--- src/rtl/instr_fetch.sv ---
// Instruction fetch stage: requests one word from instruction memory, holds it
// for decode until accepted, and stops permanently (until reset) on HALT_INSTR.
module instr_fetch #(
  parameter logic [15:0] RESET_PC   = 16'h0000,
  parameter logic [15:0] HALT_INSTR = 16'hFFFF
) (
  input  logic        clock,
  input  logic        reset,
  input  logic [15:0] pc_next,
  output logic [15:0] pc,
  output logic [15:0] imem_addr,
  output logic        imem_req,
  input  logic        imem_ack,
  input  logic [15:0] imem_data,
  output logic [15:0] instr,
  output logic        instr_valid,
  input  logic        instr_ready,
  output logic        halted,
  output logic [15:0] fetch_count
);

  typedef enum logic [1:0] {
    FETCH = 2'd0,
    HOLD  = 2'd1,
    HALT  = 2'd2
  } state_t;

  state_t      state;
  state_t      state_nxt;
  logic [15:0] pc_nxt;
  logic [15:0] instr_nxt;
  logic [15:0] count_nxt;

  // Handshake outputs come straight from the state register, so neither
  // imem_ack nor instr_ready can reach them combinationally.
  assign imem_req    = (state == FETCH);
  assign instr_valid = (state == HOLD);
  assign halted      = (state == HALT);
  assign imem_addr   = pc;

  always_comb begin
    // NOTE: every variable gets a hold-value default before the case, so no
    // branch can leave one unassigned and infer a latch.
    state_nxt = state;
    pc_nxt    = pc;
    instr_nxt = instr;
    count_nxt = fetch_count;

    case (state)
      FETCH: begin
        if (imem_ack) begin
          instr_nxt = imem_data;
          state_nxt = HOLD;
        end
      end

      HOLD: begin
        if (instr_ready) begin
          count_nxt = fetch_count + 16'd1;
          if (instr == HALT_INSTR) begin
            state_nxt = HALT;
          end else begin
            pc_nxt    = pc_next;
            state_nxt = FETCH;
          end
        end
      end

      HALT: begin
        state_nxt = HALT;
      end

      default: begin
        state_nxt = FETCH;
      end
    endcase
  end

  // NOTE: non-blocking assignments make every register update from the same
  // pre-edge values, independent of statement order.
  always_ff @(posedge clock) begin
    if (reset) begin
      state       <= FETCH;
      pc          <= RESET_PC;
      instr       <= 16'h0000;
      fetch_count <= 16'h0000;
    end else begin
      state       <= state_nxt;
      pc          <= pc_nxt;
      instr       <= instr_nxt;
      fetch_count <= count_nxt;
    end
  end

endmodule

--- config.mk ---
export PLATFORM = asap7
export DESIGN_NAME = instr_fetch
export DESIGN_NICKNAME = d
export VERILOG_FILES = /design/src/rtl/instr_fetch.sv
export SDC_FILE = /design/constraint.sdc
export NUM_CORES = 1
export LEC_CHECK = 0
export ABC_AREA = 1
export ABC_CLOCK_PERIOD_IN_PS = 285
export BUFFER_PORTS_ARGS = -buffer_cell BUFx2_ASAP7_75t_R
export CAP_MARGIN = 20
export CORE_AREA = 1 1 7.8 12.9
export CORNER = TC
export DETAILED_ROUTE_END_ITERATION = 6
export DIE_AREA = 0 0 8.8 13.9
export PLACE_DENSITY = 0.85
export REMOVE_ABC_BUFFERS = 1
export SETUP_SLACK_MARGIN = 50.0
export SYNTH_ARGS = -nofsm -noshare
export SYNTH_HDL_FRONTEND = slang
export SYNTH_SLANG_ARGS = --single-unit
--- constraint.sdc ---
# times in ps, capacitances in fF
create_clock -name clock -period 285 [get_ports clock]
set_input_delay 42.75 -clock clock [delete_from_list [all_inputs] [get_ports clock]]
set_output_delay 42.75 -clock clock [all_outputs]
set_load 2 [all_outputs]
# ---- After elaboration in Yosys (flattened, before gate mapping)
# Cells that the tools add are included.
dict set report op_classes {
  eq_ne 5
  muxes 4
  reduce_logical 5
  addsub 1
  bitwise_logic 1
}
# op count
set op_table {}
lappend op_table {{$add A16 B1 Y16 const B} 1}
lappend op_table {{$eq A16 B16 Y1 const B} 1}
lappend op_table {{$mux W2} 3}
lappend op_table {{$pmux W2 S3} 1}
lappend op_table {{$reduce_and A2 Y1} 3}
lappend op_table {{$ne A2 B1 Y1 const B} 2}
lappend op_table {{$reduce_and A3 Y1} 1}
lappend op_table {{$eq A2 B1 Y1 const B} 1}
lappend op_table {{$eq A2 B2 Y1 const B} 1}
lappend op_table {{$logic_not A2 Y1} 1}
lappend op_table {{$not A1 Y1} 1}
dict set report word_totals {
  inputBits 36
  ff_bits 50
}

# ---- Logic depth before layout (Yosys ltp)
# Gate-level depths: netlist of the first run.
dict set report depth {
  depth_word 4
  ltp_mapped 7
}

# ---- Least setup slack after synthesis of the first run
# No wires, ideal clock.
dict set report synth_timing {
  kind {reg-to-reg}
  start {register fetch_count[0]}
  end {register fetch_count[13]}
  path_stages_with_launch 7
  t_required_ps 264.8
  arrival_ps 204.3
  path_buffers 0
  setup_slack_ps 60.5
  path_cell_list {DFFHQNx1 -> NOR2x2 -> NAND2x1 -> NOR2x2 -> NAND3x2 -> OAI21x1 -> NOR2x2}
}
dict set report synth_between {
  elab_chain_cells 1
}
# item line
set synth_lines {}
lappend synth_lines {{from (decl)} 19} ;# output logic [15:0] fetch_count
lappend synth_lines {{from (signal assigned)} 91} ;# fetch_count <= count_nxt;
lappend synth_lines {{$add A16 B1 Y16} 59} ;# count_nxt = fetch_count + 16'd1;
# Every way passes these cells.
# A chain may end at the register's enable or synchronous reset.

# ---- Worst setup path after layout of the first run
dict set report layout_timing {
  start {register state[1]}
  end {output imem_req}
}
dict set report layout_between {
  elab_chain_cells 1
}
# item line
set layout_lines {}
lappend layout_lines {{from (decl)} 28} ;# state_t state;
lappend layout_lines {{from (signal assigned)} 88} ;# state <= state_nxt;
lappend layout_lines {{$logic_not A2 Y1} 36} ;# assign imem_req = (state == FETCH);
lappend layout_lines {{to (decl)} 12} ;# output logic imem_req,
# Every way passes these cells.

==> results of run 1 <==
[registers in the layout, indices dropped and copies added, names as in the netlist]
signal / count
fetch_count: 16
imem_addr: 16
instr: 16
state: 2
[power breakdown]
part / switching [µW] / total (µW) / internal, µW
sequential: 5.75 / 225 / 220
combinational: 44.6 / 81.8 / 37.2
clock: 67.6 / 139 / 71.7
[cell families (layout without fill, tap and decap cells)]
kind of cell	after synthesis	in the layout	synth area share [%]
AOI/OAI and AO/OA	55	55	16.8
DFF	50	50	38.8
and+or+nand+nor	107	107	27.9
buffers and inverters	118	208	16.5
[per-layer routing]
| layer | wire, µm | up-vias |
|---|---|---|
| M3 | 344 | 140 |
| M2 | 224 | 1328 |
| M1 | - | 1144 |
| M4 | 92 | 46 |
| M7 | 0 | - |
| M5 | 39 | 0 |
| M6 | 0 | 0 |
[cell type report]
class / count / share of cell area, %
multi-input combinational: 162 / 35.6
inverter: 89 / 8.29
clock buffer: 7 / 2.14
clock inverter: 1 / 0.153
sequential: 50 / 30.6
timing repair buffer: 111 / 17.9
tap: 86 / 5.26
[how the worst max path moves through the flow]
stage	endpoint	slack (ps)	cells past startpoint
floorplan	fetch_count[13]	3	3
global placement	fetch_count[11]	47	5
detailed placement	fetch_count[11]	41	5
CTS	instr_valid	46	3
global route	imem_req	43	2
finish	imem_req	48	2
[repair_timing]
action | 4_1_cts | 5_1_grt
gates cloned | 0 | 1
resized for setup | 3 | 6
setup buffers | 2 | 3
endpoints found under the setup margin | 10 | 23
hold buffers | 0 | 0
pin swaps | 1 | 5
[cell usage after synthesis (3+ instances only)]
| cell | count | area share (%) |
|---|---|---|
| AOI21x1 | 7 | 2.2 |
| OA211x2 | 16 | 5.0 |
| AND3x1 | 9 | 2.1 |
| NOR2x2 | 4 | 1.6 |
| BUFx2 | 23 | 4.5 |
| AO21x1 | 5 | 1.2 |
| DFFHQNx1 | 50 | 39 |
| BUFx3 | 5 | 1.2 |
| NOR2x1 | 33 | 7.7 |
| INVx1 | 87 | 10 |
| NAND2x1 | 26 | 6.1 |
| AND2x2 | 21 | 4.9 |
| NAND3x1 | 3 | 1.3 |
| OAI21x1 | 23 | 7.1 |
[stage by stage]
stage | hold slack [ps] | cell area [µm²] | power [µW] | utilization [%]
global placement | 56.9 | 45.7 | 313 | 58.3
finish | 2.91 | 47.6 | 446 | 60.8
global route | 1.02 | 47.6 | 458 | 60.8
floorplan | 39.2 | 35.3 | 285 | -
CTS | 1.44 | 47.1 | 447 | 60.1
detailed placement | 57.4 | 45.7 | 314 | 58.3
==> results.json, run 1 <==
{
  "regArea_um2": 14.6,
  "worstSetupEndpointType": "output pin",
  "dp_hpwl_um": 571,
  "min-delay-start": "reset",
  "layout.cells.non_filler": 506,
  "fmax_mhz": 4230,
  "ys.warnings.count": 1,
  "reg2reg_slack_ps": 52,
  "timing.final.crit_share_pct": 83.0,
  "fp-row-count": 43,
  "min_path_cells": 2,
  "antenna_cells": 0,
  "grtUsageTotal_pct": 7.23,
  "async_flop_share_pct": 0,
  "io_buffers": 102,
  "area.growth.synth_to_final_pct": 26.8,
  "ys_seq_elements": 50,
  "core_area_um2": 78.4,
  "status": "finished clean",
  "globalRoutem2Util_pct": 12.6,
  "layout_common_cells": "101 x BUFx2, 86 x INVx1, 49 x DFFHQNx1",
  "cellPowerDensity_mw_per_mm2": 9370,
  "dr.pass1.iters": 2,
  "post-place-ws_ps": 40.6,
  "critPathKind": "register to output pin",
  "worst_ep_required_time_ps": 242,
  "vias_per_cell": 5.25,
  "ctsRootBufferMaster": "BUFx4",
  "seq_area_frac_synth_pct": 38.8,
  "syn_area_um2": 37.6,
  "crit_fanout": 6,
  "worst_slew_pin_slew_ps": 97.5,
  "synth.avg_cell_area_um2": 0.114,
  "busiest_layer": "M3",
  "fp.dieW_um": 8.80,
  "wirelength_um": 699,
  "hp-class": "input port to register",
  "cp-start-kind": "register",
  "final_common_cell": "BUFx2",
  "grt_pass1_wl_mm": 1.14,
  "rsz0062_at_grt": "yes",
  "htreeDepth": 2,
  "tritoncts": "built",
  "wl_per_cell_um": 1.38,
  "reg2reg_from": "state[1]",
  "hold_viol": 0,
  "die_h_um": 13.9,
  "netlist_instances": 330,
  "antenna_left": 0,
  "slowest_delay_ps": 80,
  "yosysUniqueCellTypes": 27,
  "clock_path_buffers": 2,
  "finalSetupViolations": 0,
  "cts_buffers": 5,
  "worst_slack_ps": 48.5,
  "dp.cells": 492,
  "clkTransAtPathRegs_ps": 27,
  "remaining_drc_errors": 0,
  "gp_congestion": 0.542,
  "crit_path_top_delay_cell": "DFFHQNx2",
  "cp.arrival_ps": 194,
  "setup_tns_ps": 0,
  "path_delay_family": "flip-flops",
  "relSlewSlack_pct": 69.5,
  "ios": 103,
  "multi_input_area_um2": 17.0,
  "leakagePower_uw": 0.0428,
  "drt_iter0_drc": 23,
  "irDropWorstVdd_v": 0.00297,
  "grt_max_degree": 39,
  "vias": 2658,
  "cp-startpoint": "state[1]",
  "r2r-end": "fetch_count[11]",
  "cts.sinks": 50,
  "period_needed_ps": 237,
  "fin_nets": 455,
  "grt_overflow": 0,
  "insertion_delay_ps": 58,
  "reg2reg_depth": 5,
  "slew_viol_final": 0,
  "crit_buf_inv": 1,
  "finClkSkew_ps": 3.45,
  "yosys_most_used_dff": "DFFHQNx1",
  "fillCellCount": 434,
  "die_area_um2": 122,
  "drive_gt1_share_pct": 41.2,
  "gr-usage-m3_pct": 14.4,
  "grt_pass1_vias": 2679,
  "initial_utilization_pct": 47.9,
  "maxCapViolations": 0,
  "hold_path_end": "fetch_count[3]",
  "use_m4_pct": 5.55,
  "cp_cell_sequence": "AND2x2 > BUFx2"
}
Note: power is estimated with default switching activity, not from simulation.
==> run 2: changes to the inputs <==
- ABC_AREA: 1 -> 0
- ABC_CLOCK_PERIOD_IN_PS: 285 -> 240
- CORE_AREA: 1 1 7.8 12.9 -> 1 1 7.7 12.7
- DIE_AREA: 0 0 8.8 13.9 -> 0 0 8.7 13.7
- clock period: 285 -> 240 ps (I/O delays scaled with it)
==> run 2 against run 1 <==
Critical path depth increased by 2. Via count increased by 25%. Sequential share of layout area decreased by 5.1 points. Non-clock buffer count increased by 85. Flip-flop and latch count unchanged. Clock skew increased by 0.97 ps.
==> results.json, run 2 <==
{
  "drt_iter0_drc": 39,
  "timing.final.crit_share_pct": 99.3,
  "ctsRootBufferMaster": "BUFx4",
  "area.growth.synth_to_final_pct": 57.8,
  "grt_pass1_vias": 3226,
  "worst_ep_required_time_ps": 204,
  "antenna_left": 0,
  "die_area_um2": 119,
  "htreeDepth": 2,
  "crit_top_cell": "BUFx6f",
  "syn_area_um2": 36.2,
  "core_area_um2": 77.1,
  "critPathKind": "register to output pin",
  "wl_m3_um": 561,
  "ys_seq_elements": 50,
  "remaining_drc_errors": 0,
  "synth_common_cells": "55 x INVx1, 50 x DFFHQNx1, 30 x BUFx2",
  "wl_per_cell_um": 1.88,
  "setup_tns_ps": 0,
  "cp-start-kind": "register",
  "fp.dieW_um": 8.70,
  "grt_overflow": 0,
  "grt_pass1_wl_mm": 1.45,
  "final_core_util_pct": 74.1,
  "synth.area.top_cells": "DFFHQNx1 40%, AOI221x1 9.6%, INVx1 6.6%, NOR2x1 6.3%, BUFx2 6.0%",
  "finalSetupViolations": 0,
  "grt_max_degree": 24,
  "regArea_um2": 14.6,
  "leakagePower_uw": 0.0640,
  "wl_m4_um": 75,
  "multi_input_area_um2": 17.9,
  "cp_cell_sequence": "BUFx3 > BUFx6f > AND2x4 > BUFx6f",
  "final_common_cell": "BUFx3",
  "finClkSkew_ps": 4.41,
  "drive_gt1_share_pct": 59.3,
  "yosys.area.top_type": "DFFHQNx1",
  "clock_path_buffers": 2,
  "synth_top_area_share_pct": 40.2,
  "antenna_cells": 0,
  "totalPowerFinal_uw": 578,
  "drt-m2-wl_um": 318,
  "status": "finished clean",
  "worst_slew_pin_slew_ps": 96.2,
  "cts_buffers": 5,
  "vias": 3334,
  "grtUsageTotal_pct": 9.36,
  "slowest_delay_ps": 62,
  "period_needed_ps": 238,
  "insertion_delay_ps": 60,
  "layout_common_cells": "121 x BUFx3, 50 x DFFHQNx1, 47 x BUFx2",
  "die_h_um": 13.7,
  "crit_fanout": 3,
  "fp-row-count": 43,
  "hold_viol": 0,
  "io_buffers": 102,
  "vias_per_cell": 6.17,
  "dp_hpwl_um": 610,
  "fillCellCount": 333,
  "worstSetupEndpointType": "output pin",
  "cp.arrival_ps": 202,
  "initial_utilization_pct": 47.0,
  "async_flop_share_pct": 0,
  "tritoncts": "built",
  "topRoutingLayerUsed": "M5",
  "ios": 103,
  "hp-class": "input port to register",
  "path_delay_family": "flip-flops",
  "fin_nets": 489,
  "cts.sinks": 50,
  "rsz0062_at_grt": "yes",
  "holdWs_ps": 1.03,
  "cellPowerDensity_mw_per_mm2": 10100,
  "irDropWorstVdd_v": 0.00385,
  "seq_area_frac_synth_pct": 40.2,
  "gp_congestion": 0.545,
  "synth.most_common_cell": "INVx1",
  "netlist_instances": 283,
  "crit_buf_inv": 3,
  "relSlewSlack_pct": 69.9,
  "maxCapViolations": 0,
  "ys.warnings.count": 1,
  "wirelength_mm": 1.01,
  "yosysUniqueCellTypes": 24,
  "dr.pass1.iters": 4,
  "clkTransAtPathRegs_ps": 31,
  "crit_path_top_delay_cell": "DFFHQNx1",
  "yosys_most_used_dff": "DFFHQNx1",
  "fmax_mhz": 4200,
  "slew_viol_final": 0,
  "synth.avg_cell_area_um2": 0.128
}
-- run 2: worst paths after layout --
| path | from | end | depth (start not counted) | slack (ps) |
|---|---|---|---|---|
| worst max-delay path | state[1] | instr_valid | 4 | 2 |
| worst min-delay path | pc_next[10] | imem_addr[10] | 3 | 1 |
| worst max register to register | fetch_count[1] | fetch_count[10] | 6 | 4 |
| worst min register to register | imem_addr[12] | imem_addr[12] | 2 | 74 |
-- run 2: layout make-up --
class / count / share of cell area (%)
Multi-Input combinational cell: 145 / 31.4
Timing Repair Buffer: 196 / 31.8
Inverter: 55 / 4.74
Clock buffer: 7 / 2.01
Clock inverter: 1 / 0.179
Tap cell: 86 / 4.39
Sequential cell: 50 / 25.5
-- run 2: per-stage QoR --
step,area (µm²),setup WS (ps),std cells
3_5_place_dp,45.0,-0.462,454
4_1_cts,54.3,2.76,517
3_3_place_gp,45.0,2.11,454
6_report,57.2,1.70,540
2_1_floorplan,33.4,-52.6,248
5_1_grt,57.2,-4.02,540
-- run 2: metal layers --
layer	track usage (%)	vias to the layer above
M1	-	1290
M3	21.2	232
M4	2.81	66
M5	4.87	0
M6	0	0
M2	16.3	1746
M7	0	-
-- run 2: cells by family after synthesis --
| group | synth area share, % |
|---|---|
| AO/OA/AOI/OAI | 25.2 |
| XOR/XNOR | 0.885 |
| AND/OR/NAND/NOR | 19.3 |
| flip-flops | 40.2 |
| buffers and inverters | 14.4 |
-- run 2: timing repair --
| action | 4_1_cts | 5_1_grt |
|---|---|---|
| setup buffers | 44 | 17 |
| hold buffers | 7 | 4 |
| endpoints found under the setup margin | 114 | 115 |
| endpoints found under the hold margin | 7 | 4 |
| pin swaps | 10 | 20 |
| gates cloned | 4 | 2 |
| gates resized for setup | 119 | 22 |
-- run 2: report_power, final --
| group | internal (µW) | switching, µW |
|---|---|---|
| registers | 260 | 6.72 |
| logic | 71.5 | 55.2 |
| clock network | 99.4 | 85.3 |
| total | 431 | 147 |
-- run 2: worst min-delay path, delay by kind of cell --
kind            cells  cell delay [ps]
compound gates      1               14
buf+inv             1               16
simple gates        1               11
==> run 3: changes to the inputs <==
- ABC_AREA: 0 -> 1
- ABC_CLOCK_PERIOD_IN_PS: 240 -> 263
- CORE_AREA: 1 1 7.7 12.7 -> 1 1 7.8 12.9
- DIE_AREA: 0 0 8.7 13.7 -> 0 0 8.8 13.9
- clock period: 240 -> 263 ps (I/O delays scaled with it)
==> run 3 against run 2 <==
Non-clock buffer count is 59 lower. Register-to-register slack better by 31 ps. Critical path depth is 1 lower. Clock skew is 0.19 ps lower. Worst setup slack better by 32 ps. Largest power group unchanged. Die area is 2.6% higher. Largest cell class is now multi-input gates. Critical endpoint unchanged. Routed wire length is 25% lower. Flip-flop and latch count stayed put. Via count is 15% lower.
==> results.json, run 3 (synthesis results as in run 1) <==
{
  "fmax_mhz": 4350,
  "hp-class": "input port to register",
  "drt-m2-wl_um": 245,
  "cp_cell_sequence": "INVx2 > AND2x4 > BUFx6f",
  "layout_common_cells": "99 x BUFx2, 82 x INVx1, 50 x DFFHQNx1",
  "final_common_cell": "BUFx2",
  "vias_per_cell": 5.32,
  "worst_slew_pin_slew_ps": 65.1,
  "wirelength_um": 760,
  "irDropWorstVdd_v": 0.00337,
  "area.growth.synth_to_final_pct": 36.9,
  "slew_viol_final": 0,
  "final_core_util_pct": 65.7,
  "drive_gt1_share_pct": 46.0,
  "drt_iter0_drc": 43,
  "die_h_um": 13.9,
  "p_comb_share_pct": 19.8,
  "cp-start-kind": "register",
  "antenna_cells": 0,
  "power_frac_clock_pct": 30.7,
  "p_sw_share_pct": 26.6,
  "wl_m3_um": 389,
  "clkTransAtPathRegs_ps": 29,
  "remaining_drc_errors": 0,
  "grt_max_degree": 34,
  "reg2reg_from": "state[0]",
  "totalPowerFinal_uw": 493,
  "maxCapViolations": 0,
  "fp.dieW_um": 8.80,
  "vias": 2829,
  "finClkSkew_ps": 4.23,
  "timing.final.crit_share_pct": 87.4,
  "die_area_um2": 122,
  "crit_fanout": 4,
  "grt_pass1_wl_mm": 1.22,
  "slowest_delay_ps": 64,
  "finalSetupViolations": 0,
  "switchingPower_uw": 131,
  "tritoncts": "built",
  "grt_overflow": 0,
  "regArea_um2": 14.6,
  "crit_path_top_delay_cell": "DFFHQNx1",
  "wl_per_cell_um": 1.43,
  "clock_path_buffers": 2,
  "htreeDepth": 2,
  "grt_pass1_vias": 2847,
  "cts_buffers": 5,
  "fillCellCount": 388,
  "multi_input_area_um2": 18.0,
  "cellPowerDensity_mw_per_mm2": 9590,
  "setup_tns_ps": 0,
  "insertion_delay_ps": 59,
  "cp.arrival_ps": 190,
  "seqPwrFrac_pct": 49.5,
  "period_needed_ps": 230,
  "worstSetupEndpointType": "output pin",
  "worst_ep_required_time_ps": 224,
  "fp-row-count": 43,
  "dr.pass1.iters": 2,
  "initial_utilization_pct": 47.9,
  "leakagePower_uw": 0.0509,
  "rsz0062_at_grt": "yes",
  "status": "finished clean",
  "grtUsageTotal_pct": 7.80,
  "io_buffers": 102,
  "fin_nets": 481,
  "p_int_uw": 362,
  "core_area_um2": 78.4,
  "hold_viol": 0,
  "min-delay-start": "pc_next[2]",
  "ios": 103,
  "dp_hpwl_um": 579,
  "cp-startpoint": "state[0]",
  "wl_m4_um": 88,
  "cts.sinks": 50,
  "critPathKind": "register to output pin",
  "antenna_left": 0,
  "gp_congestion": 0.546,
  "ctsRootBufferMaster": "BUFx4",
  "relSlewSlack_pct": 79.7
}
[run 3: power groups by stage]
stage          clock (µW)  sequential (µW)  combinational, µW
6_report              152              244               97.8
3_5_place_dp            0              254               87.1
3_3_place_gp            0              254               86.2
5_1_grt               160              245                103
4_1_cts               153              244               94.6
2_1_floorplan           0              253               55.8
[run 3: through the flow]
stage | cells | hold slack (ps) | cell area (µm²) | setup WS (ps)
2_1_floorplan | 301 | 35.9 | 35.3 | -15.9
3_3_place_gp | 495 | 56.8 | 46.0 | 31.4
3_5_place_dp | 495 | 57.3 | 46.0 | 24.1
4_1_cts | 524 | 11.2 | 50.0 | 32.1
5_1_grt | 532 | 9.69 | 51.5 | 24.5
6_report | 532 | 11.6 | 51.5 | 33.2
[run 3: path summary, 6_finish.rpt]
kind                            depth (start not counted)        endpoint  slack, ps
worst max register to register                          6   imem_addr[14]         34
worst min-delay path                                    4    imem_addr[2]         12
worst min register to register                          1  fetch_count[5]         56
worst max-delay path                                    3     instr_valid         33
[run 3: repair_timing]
| action | in CTS | in global routing |
|---|---|---|
| gates cloned | 3 | 0 |
| pin swaps | 12 | 14 |
| resized for setup | 26 | 20 |
| setup buffers | 17 | 8 |
| endpoints found under the setup margin | 48 | 38 |
| hold buffers | 1 | 0 |
| hold endpoints to repair | 1 | 0 |
[run 3: area by class of cell]
class                           count  share of cell area, %
Inverter                           89                   7.85
Sequential cell                    50                   28.3
Clock buffer                        7                   1.98
Timing Repair Buffer              137                   21.8
Multi-Input combinational cell    162                   35.1
Tap cell                           86                   4.87
Clock inverter                      1                  0.142
[run 3: critical path: cells and delay by family, from the launching register on]
kind	cells	cell delay, ps
buffers and inverters	2	41
DFF	1	64
and+or+nand+nor	1	26
[run 3: routing by layer]
metal / share of wire, % / GRT usage, % / vias to the layer above
M1: - / - / 1196
M2: 32 / 12.9 / 1413
M3: 51 / 17.1 / 172
M4: 12 / 4.74 / 48
M5: 4.9 / 3.29 / 0
M6: 0 / 0 / 0
M7: 0 / 0 / -
